[src/rtl/iob_fifo_sync_fwft_pkg.sv]
// iob_fifo_sync_fwft_pkg: size/width derivations and reset constants for the sync FIFO.
package iob_fifo_sync_fwft_pkg;
    localparam logic RST_EMPTY = 1'b1;
    localparam logic RST_FULL  = 1'b0;
    localparam logic RST_ERR   = 1'b0;

    function automatic int fifo_size(input int addr_w);
        return 1 << addr_w;
    endfunction

    function automatic int lvl_w(input int addr_w);
        return addr_w + 1;
    endfunction
endpackage

[src/rtl/iob_fifo_regfile.sv]
// iob_fifo_regfile: 2**ADDR_W x DATA_W register array, one write port, async read port.
module iob_fifo_regfile #(
    parameter int DATA_W = 8,
    parameter int ADDR_W = 4
) (
    input  logic              clk_i,
    input  logic              w_en_i,
    input  logic [ADDR_W-1:0] w_addr_i,
    input  logic [DATA_W-1:0] w_data_i,
    input  logic [ADDR_W-1:0] r_addr_i,
    output logic [DATA_W-1:0] r_data_o
);
    logic [DATA_W-1:0] mem [2**ADDR_W];

    always_ff @(posedge clk_i)
        if (w_en_i) mem[w_addr_i] <= w_data_i;

    assign r_data_o = mem[r_addr_i];
endmodule

[src/rtl/iob_fifo_sync_fwft.sv]
// iob_fifo_sync_fwft: single-clock FIFO with FWFT or registered read, almost flags,
// sticky overflow/underflow and a level output.
module iob_fifo_sync_fwft
    import iob_fifo_sync_fwft_pkg::*;
#(
    parameter int DATA_W = 8,
    parameter int ADDR_W = 4,
    parameter int FWFT   = 1
) (
    input  logic              clk_i,
    input  logic              rst_n_i,
    input  logic              cke_i,
    input  logic              w_en_i,
    input  logic [DATA_W-1:0] w_data_i,
    output logic              w_full_o,
    output logic              w_almost_full_o,
    input  logic              r_en_i,
    output logic [DATA_W-1:0] r_data_o,
    output logic              r_empty_o,
    output logic              r_almost_empty_o,
    input  logic [ADDR_W:0]   af_thr_i,
    input  logic [ADDR_W:0]   ae_thr_i,
    output logic [ADDR_W:0]   level_o,
    output logic              overflow_o,
    output logic              underflow_o,
    input  logic              clr_err_i
);
    localparam int LW = lvl_w(ADDR_W);
    localparam logic [LW-1:0] SIZE = LW'(fifo_size(ADDR_W));

    logic [ADDR_W-1:0] w_ptr, r_ptr;
    logic [LW-1:0]     level, level_nxt;
    logic [DATA_W-1:0] mem_data;
    logic              w_acc, r_acc;

    // flags are the registered ones, so full/empty reject simultaneous through-traffic
    assign w_acc     = cke_i & w_en_i & ~w_full_o;
    assign r_acc     = cke_i & r_en_i & ~r_empty_o;
    assign level_nxt = level + LW'(w_acc) - LW'(r_acc);

    always_ff @(posedge clk_i)
        if (!rst_n_i) begin
            w_ptr       <= '0;
            r_ptr       <= '0;
            level       <= '0;
            r_empty_o   <= RST_EMPTY;
            w_full_o    <= RST_FULL;
            overflow_o  <= RST_ERR;
            underflow_o <= RST_ERR;
        end else if (cke_i) begin
            w_ptr       <= w_ptr + ADDR_W'(w_acc);
            r_ptr       <= r_ptr + ADDR_W'(r_acc);
            level       <= level_nxt;
            r_empty_o   <= level_nxt == '0;
            w_full_o    <= level_nxt == SIZE;
            overflow_o  <= (w_en_i & w_full_o) | (overflow_o & ~clr_err_i);
            underflow_o <= (r_en_i & r_empty_o) | (underflow_o & ~clr_err_i);
        end

    assign level_o          = level;
    assign w_almost_full_o  = level >= af_thr_i;
    assign r_almost_empty_o = level <= ae_thr_i;

    iob_fifo_regfile #(.DATA_W(DATA_W), .ADDR_W(ADDR_W)) u_regfile (
        .clk_i    (clk_i),
        .w_en_i   (w_acc),
        .w_addr_i (w_ptr),
        .w_data_i (w_data_i),
        .r_addr_i (r_ptr),
        .r_data_o (mem_data)
    );

    if (FWFT != 0) begin : g_fwft
        assign r_data_o = mem_data;
    end else begin : g_std
        logic [DATA_W-1:0] r_data;
        always_ff @(posedge clk_i)
            if (!rst_n_i) r_data <= '0;
            else if (r_acc) r_data <= mem_data;
        assign r_data_o = r_data;
    end
endmodule

[config.mk]
export PLATFORM = ihp-sg13g2
export DESIGN_NAME = iob_fifo_sync_fwft
export DESIGN_NICKNAME = d
export VERILOG_FILES = /design/src/rtl/iob_fifo_sync_fwft_pkg.sv /design/src/rtl/iob_fifo_regfile.sv /design/src/rtl/iob_fifo_sync_fwft.sv
export SDC_FILE = /design/constraint.sdc
export NUM_CORES = 1
export LEC_CHECK = 0
export BUFFER_PORTS_ARGS = -buffer_cell sg13g2_buf_4
export CAP_MARGIN = 0
export CORE_MARGIN = 25
export CORE_UTILIZATION = 25
export DETAILED_ROUTE_END_ITERATION = 12
export PLACE_DENSITY_LB_ADDON = 0.3
export SETUP_SLACK_MARGIN = 0.2
export SLEW_MARGIN = 10
export SYNTH_ARGS = -nofsm -noshare
export SYNTH_HDL_FRONTEND = slang
export SYNTH_HIERARCHICAL = 1
export SYNTH_SLANG_ARGS = --single-unit
[constraint.sdc]
create_clock -name clk_i -period 3.3 [get_ports clk_i]
set_input_delay 0.165 -clock clk_i [delete_from_list [all_inputs] [get_ports clk_i]]
set_output_delay 0.165 -clock clk_i [all_outputs]
set_load 0.01 [all_outputs]
==> results of run 1 <==
## per-stage QoR
stage               std cells  setup WS [ps]  total power, mW  hold WS [ps]  instance area, µm²
global route              746            976             5.06          59.3               15800
CTS                       746           1090             4.94          37.2               15800
global placement          671           1240             2.84           300               14000
detailed placement        671           1230             2.85           304               14000
floorplan                 647           2090             2.75           247               13800
finish                    746           1180             4.91          58.9               15800
## metal layers
metal	part of all wire	global-route usage
Metal2	0.52	0.0940
Metal4	0.0076	0
Metal5	0.0010	0
Metal3	0.47	0.0708
## worst paths after layout
check | start | end | slack [ps] | cells after the start
setup / recovery | r_ptr[2] | r_data_o[7] | 1180 | 6
hold / removal | clr_err_i | underflow_o | 60 | 4
setup reg to reg | w_full_o | u_regfile/mem[4][0] | 1230 | 5
hold reg to reg | underflow_o | underflow_o | 300 | 2
## sequential cells by signal (all words and copies together) (netlist names)
register / cells
overflow_o: 1
w_full_o: 1
level_o: 5
w_ptr: 4
r_ptr: 4
u_regfile/mem: 128
underflow_o: 1
r_empty_o: 1
## cell usage in the layout (no fill, tap or decap), drive strengths merged, types with 7 or more instances in the layout
cell type / netlist / layout
tiehi: 2 / 145
a22oi: 21 / 21
mux2: 130 / 130
nor3: 10 / 10
buf: 50 / 123
dlygate4sd3: 0 / 11
nand2b: 7 / 7
and2: 7 / 7
mux4: 32 / 32
dfrbpq: 145 / 145
inv: 10 / 25
xnor2: 10 / 10
nand2: 16 / 16
nor2: 26 / 26
nor2b: 7 / 7
## layout make-up
| type | instances | area, µm² |
|---|---|---|
| clock inverters | 15 | 81.6 |
| tie cells | 145 | 1050 |
| fillers | 3201 | 34400 |
| repair buffers | 85 | 1020 |
| clock buffers | 49 | 1500 |
| flip-flops and latches | 145 | 7100 |
| multi-input cells | 297 | 4950 |
| inverters | 10 | 54.4 |
## cell families after synthesis
logic type	synth area share
AND/OR/NAND/NOR	0.0625
multiplexers	0.282
other	0.00114
AO/OA/AOI/OAI	0.0289
buffers and inverters	0.0547
flip-flops	0.556
XOR/XNOR	0.0148
## critical path, cell delays in order (launching register included)
cell	delay (ps)
sg13g2_dfrbpq_1	300
sg13g2_buf_1	390
sg13g2_buf_1	260
sg13g2_mux4_1	270
sg13g2_a22oi_1	130
sg13g2_nand2_1	140
sg13g2_buf_4	110
## power by group through the flow
stage	sequential [mW]	clock [mW]	combinational (mW)
global route	2.56	2.19	0.315
global placement	2.57	0	0.277
detailed placement	2.57	0	0.278
finish	2.55	2.08	0.286
floorplan	2.55	0	0.192
CTS	2.55	2.10	0.290
==> impl_summary.txt, run 1 <==
----------------------------------------------------
[Routing]
  Average wire per standard cell ... 30.9 µm
  First-iteration detailed-routing DRC count ... 142
  Total vias in the final route ... 4,168
  Routed length on Metal2 ... 12,100 µm
  Residual DRC count ... 0
  Metal3 routed wirelength ... 10,800 µm
  Routed wire length ... 23,000 µm
  Metal4 WL ... 175 µm
  Post-route ant nets ... 0
  Vias per cell ... 5.59
  DR pass1 iterations ... 4

[Synth]
  Cell count after synthesis ... 504
  Post-synthesis area per instance ... 25.3 µm²
  FF+latch count, synth ... 145
  Distinct cell type count of the synthesized netlist ... 29
  Seq/Total Area, Yosys ... 0.556
  Commonest cells post-synth ... 145 x sg13g2_dfrbpq_1, 120 x sg13g2_mux2_1, 32 x sg13g2_mux4_1
  Most instantiated library cell after synthesis ... sg13g2_dfrbpq_1
  Main flop type after synthesis ... sg13g2_dfrbpq_1
  Area of the mapped netlist ... 0.0128 mm²
  Cell accounting for the most synthesized area ... sg13g2_dfrbpq_1
  Top cells by area in the synthesized netlist ... sg13g2_dfrbpq_1 56%, sg13g2_mux2_1 17%, sg13g2_mux4_1 9.5%
  YS warnings ... 4
  Share of Yosys cell area claimed by the top area cell type ... 0.556

[Setup path]
  Arrival @ worst endpoint ... 1950 ps
  Maximum fanout along the worst path ... 8
  Worst setup EP type ... output port
  Worst endpoint required time ... 3130 ps
  Type of the setup path with the least slack ... flip-flop to output port
  CP startpoint kind ... flip-flop

[Layout]
  Layout-stage area growth over the synthesis result ... 23.5%
  Final core area utilization ... 0.314
  NumNets Final ... 757
  Number of antenna cells inserted ... 0
  Share of cells above drive strength 1 ... 0.141

[Power]
  Total power density per cell area ... 311 mW/mm²
  Relative contribution of sequential cells to total power ... 0.519
  Combinational share of power ... 0.058
  Switching power as a share of total power ... 0.160
  Part of the total power dissipated in the clock network ... 0.423
  Net load switching power ... 0.784 mW
  Design internal power ... 4.13 mW
  Static Leak ... 2250 nW
  Maximum VDD drop ... 1840 µV

[Clocking]
  Clock sink total ... 145
  Clock tree buffer depth ... 3
  Clock Latency Late Sink ... 370 ps
  Master cell of the clock root buffer ... sg13g2_buf_8
  Clock transition at the registers of the reported paths ... 30 ps
  Post-CTS Hold Fix Bufs ... 11
  Setup bufs post-CTS ... 0
  Total CTS buffers ... 49
  CTS tree ... done
  H-tree levels ... 5
  Number of instances resized during post-cts repair ... 0

[Floorplanning]
  Area of the placeable core ... 0.0502 mm²
  Well tap count ... 0
  Starting density of the core ... 0.254
  Top-level I/O count ... 43
  Die footprint ... 0.0762 mm²
  Standard-cell rows ... 59
  Width of the die ... 276 µm
  Die Y-Extent ... 276 µm

[Timing]
  Setup TNS ... 0 ps
  Unrepaired setup endpoints after global routing ... no
  Final setup vio count ... 0
  Max-fanout violation count ... 1
  Worst slew margin ... 0.620
  Slew at the pin with the worst max-slew slack ... 953 ps
  Final worst-path cycle share ... 0.642
  Final number of max-transition violations ... 0
  Final min period ... 2120 ps
  Final setup skew ... 6.73 ps
  Final hold viol count ... 0
  FMAX ... 472 MHz

[Job]
  Reported max-cap violation count ... 0

[Placement]
  Global placer's final weighted congestion ... 0.513
  Input/output buffers ... 42
  Half-perimeter wire length after placement ... 16,000 µm

[Min path]
  Hold WC Path Type ... input pin to flip-flop

[Outcome]
  Run status ... complete, but fails checks
  Violated checks ... max-fanout violations

[Global route]
  Pin count of the biggest net entering global routing ... 17
  Wire length of the first global-routing pass ... 34,400 µm
  Antenna violations before repair ... 0
  GRT Overall Usage ... 0.0407
  Vias in the first global route ... 4,575
  Final global-route overflow total ... 0

----------------------------------------------------
Note: power is estimated with default switching activity, not from simulation.
==> run 2, diff against run 1 <==
==> constraint.sdc (replaced) <==
create_clock -name clk_i -period 1.98 [get_ports clk_i]
set_input_delay 0.099 -clock clk_i [delete_from_list [all_inputs] [get_ports clk_i]]
set_output_delay 0.099 -clock clk_i [all_outputs]
set_load 0.01 [all_outputs]
==> run 2 against run 1 <==
  * The run still ends with max-fanout violations unresolved
  * Register-to-register slack worse by 690 ps
  * Die area unchanged
  * Worst hold slack better by 44 ps
  * Utilization up 0.51 points
  * Setup slack worse by 810 ps
  * Count of clock-buffer cells in the layout unchanged
  * Clock skew up 5.5 ps
  * Wire length up 0.20%
  * Via count up 1.3%
  * Sequential power up 67%
  * Largest cell class unchanged
  * Highest routed layer is now Metal4
==> impl_summary.txt, run 2 (synthesis gave the netlist of run 1 again) <==
----------------------------------------------------
[Routing]
  Vias per cell ... 5.50
  Total vias in the final route ... 4,222
  First-iteration detailed-routing DRC count ... 175
  Routed length on Metal2 ... 12,400 µm
  Average wire per standard cell ... 30.0 µm
  Metal3 routed wirelength ... 10,600 µm
  DR pass1 iterations ... 4
  Residual DRC count ... 0
  Routed wire length ... 23,100 µm
  Post-route ant nets ... 0
  Metal4 WL ... 55 µm

[Setup path]
  Worst setup EP type ... output port
  Worst endpoint required time ... 1880 ps
  CP startpoint kind ... flip-flop
  Reg-to-reg critical path startpoint ... w_full_o
  Maximum fanout along the worst path ... 6
  Destination of the worst register-to-register timing path ... u_regfile/mem[10][3]
  Worst R2R Path Depth ... 6
  Arrival @ worst endpoint ... 1510 ps
  Type of the setup path with the least slack ... flip-flop to output port
  Register-to-register setup slack ... 540 ps

[Global route]
  Vias in the first global route ... 4,721
  Pin count of the biggest net entering global routing ... 17
  GRT Overall Usage ... 0.0413
  Antenna violations before repair ... 0
  Wire length of the first global-routing pass ... 35,300 µm
  Final global-route overflow total ... 0

[Layout]
  Final core area utilization ... 0.319
  Most frequent cells in the layout ... 145 x sg13g2_tiehi, 143 x sg13g2_dfrbpq_1, 120 x sg13g2_mux2_1
  Final Instance Area ... 0.0160 mm²
  Number of flip-flops under the largest register name ... 128
  Seq. cell area ... 0.00711 mm²
  Total area of multi-input combinational cells ... 0.00497 mm²
  Number of antenna cells inserted ... 0
  NumNets Final ... 779
  Layout-stage area growth over the synthesis result ... 25.5%
  Largest reg by FF count ... u_regfile/mem
  Fill cell total of the finished layout ... 3,214
  Most common cell after layout, fill and taps aside ... sg13g2_tiehi
  Share of cells above drive strength 1 ... 0.167

[Timing]
  Hold slack final ... 103 ps
  Final hold viol count ... 0
  Final number of max-transition violations ... 0
  Max-fanout violation count ... 1
  Final worst-path cycle share ... 0.815
  Final setup skew ... 12.3 ps
  Setup TNS ... 0 ps
  Worst slew margin ... 0.874
  Final setup vio count ... 0
  Final min period ... 1610 ps
  Unrepaired setup endpoints after global routing ... no
  FMAX ... 620 MHz
  Slew at the pin with the worst max-slew slack ... 316 ps

[Clocking]
  H-tree levels ... 5
  Setup bufs post-CTS ... 0
  Clock tree buffer depth ... 3
  Total CTS buffers ... 49
  Clock sink total ... 145
  Clock transition at the registers of the reported paths ... 30 ps
  Master cell of the clock root buffer ... sg13g2_buf_8
  Clock Latency Late Sink ... 370 ps
  CTS tree ... done

[Power]
  Total power density per cell area ... 512 mW/mm²
  Maximum VDD drop ... 7570 µV
  Total Power Consumption ... 8.21 mW
  Static Leak ... 2240 nW

[Min path]
  Number of stages on the worst hold path ... 3
  Worst hold start ... cke_i
  Hold WC Path Type ... input pin to flip-flop
  Worst min-delay path endpoint ... r_empty_o

[Floorplanning]
  Standard-cell rows ... 59
  Starting density of the core ... 0.254
  Well tap count ... 0
  Top-level I/O count ... 43
  Area of the placeable core ... 0.0502 mm²
  Die footprint ... 0.0762 mm²
  Die Y-Extent ... 276 µm
  Width of the die ... 276 µm

[Placement]
  Placed inst area ... 0.0142 mm²
  Half-perimeter wire length after placement ... 16,500 µm
  Global placer's final weighted congestion ... 0.518
  Input/output buffers ... 42

[Job]
  Reported max-cap violation count ... 0

[Outcome]
  Violated checks ... max-fanout violations
  Run status ... complete, but fails checks

----------------------------------------------------
## run 2: critical path: stages (launching register included)
cell	delay, ps
sg13g2_dfrbpq_2	240
sg13g2_buf_4	170
sg13g2_buf_2	140
sg13g2_mux4_1	240
sg13g2_a22oi_1	160
sg13g2_nand2_2	100
sg13g2_buf_4	100
## run 2: worst max path at each step
stage / startpoint / endpoint / slack, ps / depth (start not counted)
5_1_grt: r_ptr[2] / r_data_o[3] / 210 / 5
6_report: r_ptr[2] / r_data_o[0] / 370 / 6
2_1_floorplan: w_full_o / u_regfile/mem[10][0] / 770 / 7
3_3_place_gp: w_full_o / u_regfile/mem[10][3] / 500 / 6
4_1_cts: r_ptr[0] / r_data_o[1] / 200 / 5
3_5_place_dp: w_full_o / u_regfile/mem[10][2] / 500 / 6
## run 2: power breakdown
| part | switching, mW | total, mW | internal [mW] |
|---|---|---|---|
| registers | 0.0662 | 4.25 | 4.18 |
| clock network | 1.07 | 3.48 | 2.42 |
| logic | 0.194 | 0.476 | 0.283 |
## run 2: what timing repair did
action                     CTS  global route
cloned                       0             0
setup endpoints to repair    4             6
gates resized for setup      2             6
hold buffers                12             0
hold endpoints to repair    23             0
## run 2: metal layers
layer,GRT usage,up-vias,share of wire
Metal1,-,2339,-
Metal2,0.0965,1868,0.54
Metal3,0.0709,15,0.46
Metal4,0,0,0.0024
Metal5,0,-,0
## run 2: stage by stage
step / setup WS [ps] / instances
4_1_cts: 204 / 768
5_1_grt: 208 / 768
6_report: 367 / 768
3_5_place_dp: 502 / 692
2_1_floorplan: 765 / 647
3_3_place_gp: 498 / 692
## run 2: layout make-up
class / count / share of cell area
Clock buffer: 49 / 0.0938
Clock inverter: 15 / 0.00509
Inverter: 10 / 0.00340
Tie cell: 145 / 0.0657
Multi-Input combinational cell: 297 / 0.310
Timing Repair Buffer: 107 / 0.0787
Sequential cell: 145 / 0.443
